[src/rtl/gray_cnt_rx.sv]
// gray_cnt_rx: per-channel synchroniser, gray-to-binary conversion, delta/upd and wide accumulator.
// Define GRAY_CNT_RX_ERR_CHK_EN to build the sticky multi-bit gray-change error flags.
module gray_cnt_rx #(
  parameter int W    = 8,
  parameter int CH   = 4,
  parameter int SYNC = 2,
  parameter int AW   = 32
) (
  input  logic             clk,
  input  logic             rst_n,
  input  logic [CH*W-1:0]  gray_in,
  input  logic             clr,
  input  logic             err_clr,
  output logic [CH*W-1:0]  cnt,
  output logic [CH*W-1:0]  delta,
  output logic [CH-1:0]    upd,
  output logic [CH*AW-1:0] acc,
  output logic [CH-1:0]    err,
  output logic             ready
);

  localparam int WCW = $clog2(SYNC + 2);

  logic [W-1:0]   sync_q  [CH][SYNC];
  logic [W-1:0]   cnt_q   [CH];
  logic [W-1:0]   delta_q [CH];
  logic [AW-1:0]  acc_q   [CH];
  logic [CH-1:0]  upd_q;
  logic [W-1:0]   bin     [CH];
  logic [W-1:0]   d       [CH];
  logic [WCW-1:0] warm_q;
  logic           ready_q;

  always_ff @(posedge clk or negedge rst_n) begin
    if (!rst_n) begin
      for (int c = 0; c < CH; c++)
        for (int i = 0; i < SYNC; i++)
          sync_q[c][i] <= '0;
    end else begin
      for (int c = 0; c < CH; c++) begin
        sync_q[c][0] <= gray_in[c*W +: W];
        for (int i = 1; i < SYNC; i++)
          sync_q[c][i] <= sync_q[c][i-1];
      end
    end
  end

  // Warm-up lasts SYNC+1 edges so the chain is fully loaded before counting starts.
  always_ff @(posedge clk or negedge rst_n) begin
    if (!rst_n) begin
      warm_q  <= '0;
      ready_q <= 1'b0;
    end else if (!ready_q) begin
      if (warm_q == WCW'(SYNC))
        ready_q <= 1'b1;
      else
        warm_q <= warm_q + WCW'(1);
    end
  end

  always_comb begin
    for (int c = 0; c < CH; c++) begin
      bin[c] = '0;
      for (int i = 0; i < W; i++)
        bin[c][i] = ^(sync_q[c][SYNC-1] >> i);
      d[c] = bin[c] - cnt_q[c];
    end
  end

  always_ff @(posedge clk or negedge rst_n) begin
    if (!rst_n) begin
      upd_q <= '0;
      for (int c = 0; c < CH; c++) begin
        cnt_q[c]   <= '0;
        delta_q[c] <= '0;
        acc_q[c]   <= '0;
      end
    end else begin
      for (int c = 0; c < CH; c++) begin
        cnt_q[c] <= bin[c];
        if (!ready_q) begin
          delta_q[c] <= '0;
          upd_q[c]   <= 1'b0;
          acc_q[c]   <= '0;
        end else begin
          delta_q[c] <= d[c];
          upd_q[c]   <= (d[c] != '0);
          acc_q[c]   <= clr ? AW'(d[c]) : acc_q[c] + AW'(d[c]);
        end
      end
    end
  end

`ifdef GRAY_CNT_RX_ERR_CHK_EN
  logic [W-1:0]  s_prev_q [CH];
  logic [CH-1:0] err_q;

  // A new error in the same cycle as err_clr keeps the flag set.
  always_ff @(posedge clk or negedge rst_n) begin
    if (!rst_n) begin
      err_q <= '0;
      for (int c = 0; c < CH; c++)
        s_prev_q[c] <= '0;
    end else begin
      for (int c = 0; c < CH; c++) begin
        s_prev_q[c] <= sync_q[c][SYNC-1];
        if (ready_q && ($countones(sync_q[c][SYNC-1] ^ s_prev_q[c]) > 1))
          err_q[c] <= 1'b1;
        else if (err_clr)
          err_q[c] <= 1'b0;
      end
    end
  end

  assign err = err_q;
`else
  logic unused_err_clr;
  assign unused_err_clr = err_clr;
  assign err = '0;
`endif

  always_comb begin
    cnt   = '0;
    delta = '0;
    acc   = '0;
    for (int c = 0; c < CH; c++) begin
      cnt[c*W +: W]    = cnt_q[c];
      delta[c*W +: W]  = delta_q[c];
      acc[c*AW +: AW]  = acc_q[c];
    end
  end

  assign upd   = upd_q;
  assign ready = ready_q;

endmodule

[config.mk]
export PLATFORM = asap7
export DESIGN_NAME = gray_cnt_rx
export DESIGN_NICKNAME = d
export VERILOG_FILES = /design/src/rtl/gray_cnt_rx.sv
export SDC_FILE = /design/constraint.sdc
export NUM_CORES = 1
export LEC_CHECK = 0
export ABC_AREA = 1
export BUFFER_PORTS_ARGS = -buffer_cell BUFx2_ASAP7_75t_R
export CELL_PAD_IN_SITES_DETAIL_PLACEMENT = 0
export CELL_PAD_IN_SITES_GLOBAL_PLACEMENT = 2
export CORE_ASPECT_RATIO = 0.5
export CORE_MARGIN = 1.5
export CORE_UTILIZATION = 40
export CORNER = BC
export CTS_BUF_LIST = BUFx8_ASAP7_75t_R
export DETAILED_ROUTE_END_ITERATION = 8
export PLACE_DENSITY_LB_ADDON = 0.2
export SKIP_LAST_GASP = 1
export SLEW_MARGIN = 20
export SYNTH_ARGS = -nofsm -noshare
export SYNTH_HDL_FRONTEND = slang
export SYNTH_SLANG_ARGS = --single-unit
[constraint.sdc]
# times in ps, capacitances in fF
create_clock -name clk -period 510 [get_ports clk]
set_input_delay 51 -clock clk [delete_from_list [all_inputs] [get_ports clk]]
set_output_delay 51 -clock clk [all_outputs]
set_load 3 [all_outputs]
[asap7_excerpts/config.mk]
# From asap7/config.mk (excerpt)
# The design's config.mk overrides what is set with ?=.
export DONT_USE_CELLS          = *x1p*_ASAP7* *xp*_ASAP7*
export DONT_USE_CELLS          += SDF* ICG*
export PLACE_DENSITY ?= 0.60
export MIN_ROUTING_LAYER       ?= M2
export MIN_CLK_ROUTING_LAYER   ?= M4
export MAX_ROUTING_LAYER       ?= M7
[asap7_excerpts/tech.lef]
# From asap7/lef/asap7_tech_1x_201209.lef (excerpt)
LAYER M2
  TYPE ROUTING ;
  DIRECTION HORIZONTAL ;
  WIDTH 0.018 ;
  PITCH 0.045 0.036 ;
END M2
LAYER M3
  TYPE ROUTING ;
  DIRECTION VERTICAL ;
  PITCH 0.036 ;
  WIDTH 0.018 ;
END M3
LAYER M4
  TYPE ROUTING ;
  DIRECTION HORIZONTAL ;
  PITCH 0.048 ;
  WIDTH 0.024 ;
END M4
LAYER M5
  TYPE ROUTING ;
  DIRECTION VERTICAL ;
  PITCH 0.048 ;
  WIDTH 0.024 ;
END M5
LAYER M6
  TYPE ROUTING ;
  DIRECTION HORIZONTAL ;
  PITCH 0.064 ;
  WIDTH 0.032 ;
END M6
LAYER M7
  TYPE ROUTING ;
  DIRECTION VERTICAL ;
  PITCH 0.064 ;
  WIDTH 0.032 ;
  TYPE ROUTING ;
  DIRECTION VERTICAL ;
END M7
# From asap7/lef/asap7sc7p5t_28_R_1x_220121a.lef (excerpt)
SITE asap7sc7p5t
  CLASS CORE ;
  SIZE 0.054 BY 0.270 ;
END asap7sc7p5t
[asap7_excerpts/setRC.tcl]
# From asap7/setRC.tcl (excerpt)
# kohm/um and fF/um, for estimates until the routed wires are extracted.
set_layer_rc -layer M2 -resistance 4.62311E-02 -capacitance 1.84542E-01
set_layer_rc -layer M3 -resistance 3.63251E-02 -capacitance 1.53955E-01
set_layer_rc -layer M4 -resistance 2.03083E-02 -capacitance 1.89434E-01
set_layer_rc -layer M5 -resistance 1.93005E-02 -capacitance 1.71593E-01
set_layer_rc -layer M6 -resistance 1.18619E-02 -capacitance 1.76146E-01
set_layer_rc -layer M7 -resistance 1.25311E-02 -capacitance 1.47030E-01
set_wire_rc -signal -resistance 3.23151E-02 -capacitance 1.73323E-01
set_wire_rc -clock -resistance 5.13971E-02 -capacitance 1.44549E-01
[asap7_excerpts/cells.lib]
/* Excerpt of the cell library that the flow read, with its values unchanged. It holds, for a
   selection of cell families, the type with the most instances after synthesis of run 1. Some cells
   of the worst setup path after layout of run 1 are included. Some of that path's arcs have their
   delay table, in full. Of an arc's conditions, only those that set its delay on the path are kept.
   Further tables are examples, with their first few index points only. All files have the units and
   conditions of the first. Everything else is left out. */
/* asap7/lib/NLDM/asap7sc7p5t_AO_RVT_FF_nldm_211120.lib.gz */
library (asap7sc7p5t_AO_RVT_FF_nldm_211120) {
  delay_model : table_lookup;
  capacitive_load_unit (1,ff);
  leakage_power_unit : "1pW";
  time_unit : "1ps";
  voltage_unit : "1V";
  nom_temperature : 0;
  nom_voltage : 0.77;
  operating_conditions (PVT_0P77V_0C) {
    process : 1;
    temperature : 0;
    voltage : 0.77;
  }
  cell (AOI21x1_ASAP7_75t_R) {
    area : 0.11664;
    leakage_power () {
      value : 80.7926;
    }
    pin (Y) {
      direction : output;
      function : "(!A1 * !B) + (!A2 * !B)";
      max_capacitance : 23.04;
    }
    pin (A1) {
      direction : input;
      capacitance : 1.23979;
      rise_capacitance : 1.22328;
      fall_capacitance : 1.23979;
    }
    pin (A2) {
      direction : input;
      capacitance : 1.08977;
      rise_capacitance : 1.08884;
      fall_capacitance : 1.08977;
    }
    pin (B) {
      direction : input;
      capacitance : 1.24162;
      rise_capacitance : 1.24162;
      fall_capacitance : 1.23913;
    }
  }
}
/* asap7/lib/NLDM/asap7sc7p5t_INVBUF_RVT_FF_nldm_220122.lib.gz */
library (asap7sc7p5t_INVBUF_RVT_FF_nldm_211120) {
  lu_table_template (delay_template_7x7_x1) {
    variable_1 : input_net_transition;
    variable_2 : total_output_net_capacitance;
  }
  cell (BUFx3_ASAP7_75t_R) {
    area : 0.08748;
    pin (Y) {
      direction : output;
      function : "A";
      max_capacitance : 92.16;
      timing () {
        related_pin : "A";
        timing_sense : positive_unate;
        timing_type : combinational;
        cell_fall (delay_template_7x7_x1) {
          index_1 ("5, 10, 20, 40, 80, 160, 320");
          index_2 ("1.44, 2.88, 5.76, 11.52, 23.04, 46.08, 92.16");
          values ( \
            "12.1753, 13.7857, 16.5021, 21.2998, 30.376, 48.2728, 83.9723", \
            "13.7892, 15.4008, 18.1104, 22.91, 31.9999, 49.9048, 85.5989", \
            "16.8735, 18.4813, 21.196, 26.0084, 35.091, 52.977, 88.6855", \
            "21.4569, 23.1935, 26.0286, 30.9357, 40.0614, 57.9568, 93.6266", \
            "27.9178, 29.7985, 32.795, 37.8172, 47.0131, 64.9496, 100.498", \
            "36.7644, 38.8452, 42.1467, 47.4446, 56.6964, 74.5096, 110.114", \
            "49.6091, 51.953, 55.6697, 61.3955, 71.0156, 88.8578, 124.479" \
          );
        }
      }
    }
    pin (A) {
      direction : input;
      capacitance : 0.693513;
      rise_capacitance : 0.693366;
      fall_capacitance : 0.693513;
    }
  }
  cell (INVx1_ASAP7_75t_R) {
    area : 0.04374;
    leakage_power () {
      value : 32.6162;
    }
    pin (Y) {
      direction : output;
      function : "!A";
      max_capacitance : 46.08;
    }
    pin (A) {
      direction : input;
      capacitance : 0.683716;
      rise_capacitance : 0.683678;
      fall_capacitance : 0.683716;
    }
  }
}
/* asap7/lib/NLDM/asap7sc7p5t_SIMPLE_RVT_FF_nldm_211120.lib.gz */
library (asap7sc7p5t_SIMPLE_RVT_FF_nldm_250407) {
  lu_table_template (delay_template_7x7) {
    variable_1 : input_net_transition;
    variable_2 : total_output_net_capacitance;
  }
  cell (FAx1_ASAP7_75t_R) {
    area : 0.20412;
    pin (CON) {
      direction : output;
      function : "(!A * !B) + (!A * !CI) + (!B * !CI)";
      max_capacitance : 46.08;
      timing () {
        related_pin : "A";
        timing_sense : negative_unate;
        timing_type : combinational;
        when : "(B * !CI)";
        cell_rise (delay_template_7x7) {
          index_1 ("5, 10, 20, 40, 80, 160, 320");
          index_2 ("0.72, 1.44, 2.88, 5.76, 11.52, 23.04, 46.08");
          values ( \
            "14.0461, 17.826, 25.3027, 40.1653, 69.8588, 129.158, 247.807", \
            "15.4004, 19.193, 26.6919, 41.5799, 71.2777, 130.575, 249.227", \
            "17.8778, 21.6702, 29.188, 44.1122, 73.8166, 133.172, 251.794", \
            "21.6388, 25.9933, 33.9715, 48.9465, 78.7115, 138.073, 256.703", \
            "27.0701, 32.2789, 41.6533, 58.1938, 88.3049, 147.743, 266.43", \
            "34.8214, 41.4563, 52.8938, 72.6557, 106.498, 167.01, 285.841", \
            "46.884, 55.0603, 69.4359, 94.0629, 134.407, 203.157, 324.664" \
          );
        }
      }
    }
    pin (SN) {
      direction : output;
      function : "(A * B * !CI) + (A * !B * CI) + (!A * B * CI) + (!A * !B * !CI)";
      max_capacitance : 46.08;
    }
    pin (A) {
      direction : input;
      capacitance : 2.04328;
      rise_capacitance : 2.04328;
      fall_capacitance : 2.0414;
    }
    pin (B) {
      direction : input;
      capacitance : 2.24198;
      rise_capacitance : 2.23871;
      fall_capacitance : 2.24198;
    }
    pin (CI) {
      direction : input;
      capacitance : 1.65129;
      rise_capacitance : 1.64904;
      fall_capacitance : 1.65129;
    }
  }
  cell (NAND2x1_ASAP7_75t_R) {
    area : 0.08748;
    cell_leakage_power : 73.0228;
    leakage_power () {
      value : 73.0228;
    }
    pin (Y) {
      direction : output;
      function : "(!A) + (!B)";
      max_capacitance : 46.08;
    }
    pin (A) {
      direction : input;
      capacitance : 1.07898;
      rise_capacitance : 1.07898;
      fall_capacitance : 1.04531;
    }
    pin (B) {
      direction : input;
      capacitance : 1.08055;
      rise_capacitance : 1.07894;
      fall_capacitance : 1.08055;
    }
  }
  cell (NOR2x1_ASAP7_75t_R) {
    area : 0.08748;
    cell_leakage_power : 45.8729;
    leakage_power () {
      value : 45.8729;
    }
    pin (Y) {
      direction : output;
      function : "(!A * !B)";
      max_capacitance : 46.08;
    }
    pin (A) {
      direction : input;
      capacitance : 1.08944;
      rise_capacitance : 1.05275;
      fall_capacitance : 1.08944;
    }
    pin (B) {
      direction : input;
      capacitance : 1.10419;
      rise_capacitance : 1.10419;
      fall_capacitance : 1.10223;
    }
  }
}
/* asap7/lib/NLDM/asap7sc7p5t_SEQ_RVT_FF_nldm_220123.lib */
library (asap7sc7p5t_SEQ_RVT_FF_nldm_220123) {
  lu_table_template (delay_template_7x7) {
    variable_1 : input_net_transition;
    variable_2 : total_output_net_capacitance;
  }
  power_lut_template (passive_power_template_7x1) {
    variable_1 : input_transition_time;
  }
  cell (DFFASRHQNx1_ASAP7_75t_R) {
    area : 0.37908;
    leakage_power () {
      value : 190.671;
    }
    pin (QN) {
      direction : output;
      function : "IQN";
      max_capacitance : 46.08;
      timing () {
        related_pin : "CLK";
        timing_sense : non_unate;
        timing_type : rising_edge;
        cell_fall (delay_template_7x7) {
          index_1 ("5, 10, 20, 40, 80, 160, 320");
          index_2 ("0.72, 1.44, 2.88, 5.76, 11.52, 23.04, 46.08");
          values ( \
            "36.5224, 40.4407, 46.7566, 56.3899, 71.9257, 99.6584, 153.253", \
            "38.0546, 41.9779, 48.2945, 57.9249, 73.4601, 101.169, 154.744", \
            "40.8568, 44.7739, 51.0991, 60.73, 76.2625, 103.966, 157.508", \
            "45.0069, 48.9207, 55.2367, 64.8754, 80.4174, 108.155, 161.747", \
            "50.5199, 54.4289, 60.7485, 70.3828, 85.9414, 113.695, 167.257", \
            "57.7569, 61.6462, 67.9493, 77.5765, 93.1119, 120.851, 174.49", \
            "66.8251, 70.6945, 76.9778, 86.5942, 102.135, 129.85, 183.41" \
          );
        }
      }
    }
    pin (CLK) {
      direction : input;
      capacitance : 0.503152;
      rise_capacitance : 0.503152;
      fall_capacitance : 0.502958;
      internal_power () {
        when : "(!D * !RESETN * !SETN * !QN)";
        rise_power (passive_power_template_7x1) {
          index_1 ("5, 10");
          values ( \
            "0.3345, 0.32966" \
          );
        }
      }
    }
    pin (D) {
      direction : input;
      capacitance : 0.623429;
      rise_capacitance : 0.623429;
      fall_capacitance : 0.620511;
    }
    pin (RESETN) {
      direction : input;
      capacitance : 0.802909;
      rise_capacitance : 0.802909;
      fall_capacitance : 0.800303;
    }
    pin (SETN) {
      direction : input;
      capacitance : 1.16446;
      rise_capacitance : 1.16211;
      fall_capacitance : 1.16446;
    }
    ff (IQN,IQNN) {
      clear : "!SETN";
      clocked_on : "CLK";
      next_state : "!D";
      preset : "!RESETN";
    }
  }
}
# Cells and area after synthesis of run 1, for the excerpt's cell types
# synth_cells_by_type
cell	count	area_um2
INVx1	369	16.140
DFFASRHQNx1	263	99.698
NOR2x1	187	16.359
NAND2x1	169	14.784
AOI21x1	153	17.846
FAx1	15	3.062
BUFx3	1	0.087
other types (39)	638	76.968
total	1795	244.944

# Cell delays on the worst setup path of the routed design of run 1
# Loads are pin plus wire capacitance. Wire resistance can move a delay away from a plain table lookup.
# layout_launch
path_kind	reg-to-reg
launch_clk_at_ps	67.4
# layout_arcs
cell	pins	edges	wire_delay_in_ps	in_slew_ps	load_cap_fF	arc_delay_ps
DFFASRHQNx1	CLK -> QN	rise -> fall	0.0	13.0	2.75	48.5
XOR2x2	A -> Y	fall -> rise	0.1	26.5	8.77	39.3
XOR2x2	A -> Y	rise -> rise	1.8	32.6	6.53	37.8
NOR2x1	A -> Y	rise -> fall	0.7	24.6	2.46	16.8
OAI21x1	A1 -> Y	fall -> rise	0.2	19.8	2.39	16.5
INVx1	A -> Y	rise -> fall	0.2	21.7	1.68	11.1
FAx1	CI -> CON	fall -> rise	0.1	13.7	1.55	20.5
FAx1	CON -> SN	rise -> fall	0.0	34.8	0.96	14.3
INVx1	A -> Y	fall -> rise	0.1	26.0	3.60	19.6
FAx1	B -> CON	rise -> fall	0.3	27.3	2.23	24.8
FAx1	A -> CON	fall -> rise	0.2	32.6	2.10	27.9
INVx1	A -> Y	rise -> fall	0.2	40.9	2.71	18.0
FAx1	A -> CON	fall -> rise	0.1	22.9	2.13	25.9
OAI21x1	A1 -> Y	rise -> fall	0.1	39.9	1.34	11.0
AOI21x1	A1 -> Y	fall -> rise	0.2	14.3	2.39	13.4
OAI21x1	A1 -> Y	rise -> fall	0.2	22.3	6.49	18.9
BUFx3	A -> Y	fall -> fall	4.4	38.1	4.20	23.6
NAND3x1	A -> Y	fall -> rise	0.7	12.3	5.33	22.1
NOR3x1	A -> Y	rise -> fall	0.5	42.0	2.98	21.6
AND2x2	A -> Y	fall -> fall	0.3	27.1	1.22	21.3
NOR2x1	A -> Y	fall -> rise	0.1	7.2	0.70	7.3
# layout_capture
arrival_time_ps	538.3
t_required_ps	560.3
path_slack_ps	22.0

==> metrics.txt, run 1 <==
share of power burned in registers=0.239; worst-path maximum fanout=8; xor-xnor portion of the synthesized cell area=0.0807; CTS tree=built; crit-path cells=XOR2x2, XOR2x2, NOR2x1, OAI21x1, INVx1, FAx1, INVx1, FAx1, FAx1, INVx1, FAx1, OAI21x1, AOI21x1, OAI21x1, BUFx3, NAND3x1, NOR3x1, AND2x2, NOR2x1; die width=38.0 um; DR vias=16,900; CP arrival=538 ps; drt initial violations=313; number of diodes=0; HPWL after DPL=4150 um; fmax=~2000 MHz; CP max stage cell=DFFASRHQNx1; Reg2Reg Depth=19; Initial Util=0.406; Final min period=488 ps; switching fraction of total power=0.450; total track usage=0.0828; crit start category=flip-flop; ratio of cells with drive above 1 in the final layout=0.274; Synth area leaders=DFFASRHQNx1, AOI21x1, NOR2x1, XOR2x2, INVx1; Via-to-Cell Ratio=6.54; Final Skew=a little under 5 ps; sequential area share after synthesis=0.407; Synth Register Bits=263; DRT M2 WL=2120 um; P_leak=147 nW; Core ar.=~600 um2; PD cells=13,200 nW/um2; Worst setup EP type=flip-flop; Worst slew margin=0.202; clock root buffer master=BUFx8; FP Rows=64; first-pass GRT wire length=approximately 8300 um; yosys warns=1; vias in the first global route=around 16,000; Mapped Area=245 um2; critical path class=flip-flop to flip-flop; Initial DRT Pass Iterations=4; Yosys top cell area share=0.407; post-synthesis cell count=approximately 1,800; Clk Latency, worst-skew pair=68 ps; Psw=roughly 0.0017 W; PortBufs=between 200 and 250; cts repair resizes=0; worst flop-to-flop path endpoint=acc[127]$_DFF_PN0_; Fillers=3,436; Die Y=around 20 um; area leader, netlist=DFFASRHQNx1; GP Congestion=0.569; Post-DRT Antenna Nets=0; wire length on M3=2720 um; DR WL/cell=a little over 2 um; Cell Int Power=0.00211 W; CTS Buf Count=30; Ports=237; adder and majority gate portion of the synthesized area=0.0179; reg2reg start=sync_q[7]$_DFF_PN0_; largest net degree at the start of global routing=~110; setup_tns=0 ps; crit-path max cell delay=48 ps; final worst slack=roughly 22 ps; largest family of logic cells by synthesized area=simple AND/OR/NAND/NOR gates; M4 WL post-DR=283 um; Peak VDD IR=approximately 3.6 mV; Simple-Gate Fraction of Synth Area=0.235; Hold Worst Slack=5.45 ps; Top Layer Used=M5; post-synthesis compound-gate area fraction=0.180; worst path required time=between 500 and 600 ps; syn_area_per_cell=0.136 um2; final cell count without fillers=2,589; total wire length=5340 um; distinct cell type count after synthesis=46; Clock transition at path regs=13 ps; layout net count=2,455; clock network power share=0.163; Final Hold Viols=0; Critical Path Most Common Cell=FAx1; setup violators final=0; footprint of the multi-input gates=roughly 130 um2; placed cells=between 2,000 and 2,500; area post-placement=277 um2; outcome=finished, final reports clean; Top FF cell, synth=DFFASRHQNx1; H-tree depth=1; TritonCTS Sinks=263; Slew @ Worst Pin=roughly 260 ps; number of remaining DRC errors=0; Max Slew Vio Count=0; Post-Layout Inst Area=292 um2; Max Root-Sink Buffers=3; Worst Hold Class=primary input to asynchronous set/reset pin; ys async rst share=1.00; RSZ-0062 raised after global routing=yes; MaxCap Viol Count=0; FF/Latch Area=99.7 um2; Die Area=779 um2; area grow syn2layout=19.2%; ratio of final minimum period to clock period=0.957; Place WS=8.83 ps; grt ovf=0; R2R setup slack=22 ps; Comb power frac=0.598
[metrics by stage]
step	total power, W	util
finish	0.00384	0.484
floorplan	0.00285	-
global placement	0.00322	0.459
detailed placement	0.00323	0.459
CTS	0.00387	0.482
global route	0.00402	0.484
[cell usage in the layout, fill, tap and decap left out, types with 2 or more instances in the layout]
master       instances
OR4x1                7
AND4x1              20
NAND2x1            169
BUFx8               37
MAJx2               10
AND2x2              44
BUFx2              316
AOI211x1             4
TIEHIx1            263
OA22x2              17
NAND2x2             14
BUFx3               28
AND3x1              56
INVx3                2
DFFASRHQNx1        263
AOI21x1            153
INVx1              379
OAI21x1            129
OR5x1                2
TIELOx1              4
NOR2x1             186
BUFx6f               3
NAND3x1             42
AO21x1              41
OA211x2              3
INVx2               14
FAx1                15
XNOR2x2             20
NOR3x1               9
OR2x2                4
XOR2x2             101
OA21x2              34
NOR2x2              12
AND5x1              14
[worst max-delay path, delay by kind of cell, from the launching register on]
kind                     cells  cell delay [ps]
AO/OA/AOI/OAI                4               60
XOR/XNOR                     2               77
adder cells (fa/ha/maj)      4              113
buffers and inverters        4               72
flip-flops                   1               48
AND/OR/NAND/NOR              5               89
[cell type report]
class,instances,share of cell area
clock buffer,37,0.0222
clock inverter,19,0.00330
inverter,376,0.0568
multi-input combinational,1118,0.431
sequential,263,0.341
tap,161,0.0161
tie,267,0.0400
timing repair buffer,348,0.0892
[cells in the mapped netlist (all sizes together), types with 14 or more instances]
library cell,number
INV,376
AO21,42
AND5,14
NOR2,198
AND4,21
XNOR2,21
NAND2,183
AOI21,153
XOR2,102
FA,15
OA22,17
OA21,34
BUF,36
AND2,45
AND3,57
DFFASRHQN,263
NAND3,42
OAI21,129
[power by group through the flow]
stage | combinational, W | sequential [W] | clock (W)
after floorplan | 0.00194 | 0.000914 | 0
after global placement | 0.00229 | 0.000934 | 0
after detailed placement | 0.00229 | 0.000935 | 0
after CTS | 0.00231 | 0.000922 | 0.000640
after global routing | 0.00242 | 0.000929 | 0.000669
final | 0.00230 | 0.000920 | 0.000627
[metal layers]
| metal | vias to the layer above | GRT usage |
|---|---|---|
| M1 | 6549 | - |
| M2 | 9523 | 0.188 |
| M3 | 629 | 0.180 |
| M4 | 237 | 0.0186 |
| M5 | 0 | 0.0148 |
| M6 | 0 | 0 |
| M7 | - | 0 |
[cell families (layout without fill, tap and decap cells)]
family	count (synthesis)	after routing
compound gates	385	385
simple gates	585	585
xor+xnor	123	123
flops	263	263
fa+ha+maj	25	25
other cells	2	267
buf+inv	412	780
[how the worst max path moves through the flow]
stage,from,endpoint,cells after the start,slack (ps)
4_1_cts,sync_q[7]$_DFF_PN0_,acc[127]$_DFF_PN0_,19,1
3_3_place_gp,sync_q[7]$_DFF_PN0_,acc[127]$_DFF_PN0_,19,15
2_1_floorplan,sync_q[7]$_DFF_PN0_,acc[113]$_DFF_PN0_,19,49
5_1_grt,sync_q[7]$_DFF_PN0_,acc[127]$_DFF_PN0_,19,-3
3_5_place_dp,sync_q[7]$_DFF_PN0_,acc[127]$_DFF_PN0_,19,9
6_report,sync_q[7]$_DFF_PN0_,acc[127]$_DFF_PN0_,19,22
[flip-flops by register name, summed over array words and instances, names as in the netlist]
| signal | flops |
|---|---|
| delta | 32 |
| warm_q | 2 |
| sync_q | 64 |
| ready | 1 |
| cnt | 32 |
| acc | 128 |
| upd | 4 |
[what timing repair did]
item                                    in CTS  in global routing
setup buffers                                0                 11
endpoints found under the setup margin       0                 25
hold buffers                                85                  1
endpoints found under the hold margin       32                  1
(Power assumes the default switching activity.)
==> run 2: changes to the inputs <==
- SETUP_SLACK_MARGIN: default -> 50.0
==> run 2 against run 1 <==
Worst setup slack improved by 36 ps. Count of clock-buffer cells in the layout rose by 1. Die area unchanged. Core utilization increased by 1.6 points. Critical endpoint unchanged. Highest routed layer unchanged.
==> metrics.txt, run 2 (synthesis gave the netlist of run 1 again) <==
outcome=finished, final reports clean; clock root buffer master=BUFx8; CP arrival=503 ps (-35 ps); CTS Buf Count=30 (unchanged); die width=38.0 um (unchanged); crit start category=flip-flop; Die Y=20.5 um (unchanged); PD cells=13,500 nW/um2 (+2.4%); worst-path maximum fanout=4 (-4); MaxCap Viol Count=0 (unchanged); max FFs per register=128 (unchanged); grt ovf=0 (unchanged); R2R setup slack=58 ps (+36 ps); CTS tree=built; vias in the first global route=15,700 (-1.7%); DR vias=17,300 (+2.1%); area grow syn2layout=23.1%; GP Congestion=0.566 (-0.47%); first-pass GRT wire length=8330 um (about the same); drt initial violations=288 (-8.0%); layout net count=2,543 (+3.6%); commonest non-fill, non-tap cell in the layout=INVx1; Post-Layout Inst Area=302 um2 (+3.3%); ratio of cells with drive above 1 in the final layout=0.308 (+0.0339); Final Hold Viols=0 (unchanged); Peak VDD IR=3.67 mV (+1.4%); ratio of final minimum period to clock period=0.886 (-0.0713); P_leak=156 nW (+6.1%); Slew @ Worst Pin=247 ps (-8.71 ps); most frequent cells in the layout=INVx1, BUFx2, DFFASRHQNx1, TIEHIx1, NOR2x1; PortBufs=231 (unchanged); Die Area=779 um2 (unchanged); total wire length=5440 um (+1.8%); Final min period=452 ps (-36.3 ps); final cell count without fillers=2,676 (+3.4%); setup_tns=0 ps (unchanged); HPWL after DPL=4100 um (-1.1%); Worst slew margin=0.229 (+0.0272); Clock transition at path regs=13 ps (about the same); FP Rows=64 (unchanged); RSZ-0062 raised after global routing=yes; H-tree depth=1 (unchanged); Initial DRT Pass Iterations=4 (unchanged); Via-to-Cell Ratio=6.46 (-1.2%); setup violators final=0 (unchanged); final worst slack=58.3 ps (+36.3 ps); largest net degree at the start of global routing=89 (-21%); area post-placement=277 um2 (-0.12%); worst path required time=561 ps (about the same); DR WL/cell=2.03 um (-1.5%); placed cells=2,433 (-0.12%); Max Slew Vio Count=0 (unchanged); Worst setup EP type=flip-flop; Final Skew=6.77 ps (+1.86 ps); Clk Latency, worst-skew pair=69 ps (about the same); Ports=237 (unchanged); Place WS=18.9 ps (+10.1 ps); fmax=2210 MHz (+8.0%); number of remaining DRC errors=0 (unchanged); critical path class=flip-flop to flip-flop; number of diodes=0 (unchanged); Util after Layout=0.499 (+0.0158); Post-DRT Antenna Nets=0 (unchanged); total track usage=0.0832 (+0.000368); Core ar.=604 um2 (unchanged); Max Root-Sink Buffers=3 (unchanged); Initial Util=0.406 (unchanged); TritonCTS Sinks=263 (unchanged); Worst Hold Class=primary input to flip-flop
==> run 2: changes by cell type in the layout (fill, tap and decap cells not counted), sizes merged <==
cell / delta
BUF: +89
INV: -2
==> run 2: cell type report <==
type	count	area [um2]
Clock buffer	38	6.65
Clock inverter	17	0.889
Fill cell	3446	302
Inverter	376	16.7
Multi-Input combinational cell	1118	127
Sequential cell	263	99.7
Tap cell	161	4.69
Tie cell	267	11.7
Timing Repair Buffer	436	34.2
==> run 2: metrics by stage <==
stage / total power, W / hold WS [ps]
final: 0.00406 / 5.51
after global routing: 0.00424 / 0.223
after CTS: 0.00397 / 0.00528
after detailed placement: 0.00322 / 31.1
after global placement: 0.00322 / 30.9
after floorplan: 0.00285 / 30.8
==> run 2: what timing repair did <==
action,4_1_cts,5_1_grt
hold buffers,84,1
cloned,0,0
setup buffers,41,62
hold endpoints to repair,47,1
resized for setup,5,25
pin swaps,27,66
endpoints found under the setup margin,70,67
==> run 2: final timing paths <==
check | to | depth (start not counted) | startpoint
setup / recovery | acc[127]$_DFF_PN0_ | 20 | sync_q[4]$_DFF_PN0_
hold / removal | sync_q[61]$_DFF_PN0_ | 3 | gray_in[5]
setup reg to reg | acc[127]$_DFF_PN0_ | 20 | sync_q[4]$_DFF_PN0_
hold reg to reg | sync_q[52]$_DFF_PN0_ | 1 | sync_q[60]$_DFF_PN0_
max in group asynchronous | sync_q[33]$_DFF_PN0_ | 3 | rst_n
min in group asynchronous | acc[27]$_DFF_PN0_ | 2 | rst_n
==> run 2: power by group <==
part | leakage [nW] | internal, W | switching, W
Combinational | 120 | 0.00112 | 0.00139
Sequential | 29.6 | 0.000816 | 0.000103
Clock | 6.22 | 0.000344 | 0.000293
==> run 2: critical path, cell delays in order, from the launching register on <==
cell,delay [ps]
DFFASRHQNx1,52
BUFx3,19
XOR2x2,25
XOR2x2,29
NAND2x2,9
NAND2x2,11
INVx2,8
FAx1,34
INVx1,19
FAx1,23
FAx1,25
INVx1,16
FAx1,25
OAI21x1,12
AOI21x1,13
OAI21x1,20
BUFx3,25
NAND3x2,17
NOR3x1,18
AND2x2,20
NOR2x1,7
==> run 2: routing by layer <==
layer | routed length (um) | vias up | track usage
M1 | - | 6723 | -
M2 | 2170 | 9704 | 0.192
M3 | 2780 | 624 | 0.178
M4 | 280 | 239 | 0.0186
M5 | 211 | 0 | 0.0152
M6 | 0 | 0 | 0
M7 | 0 | - | 0
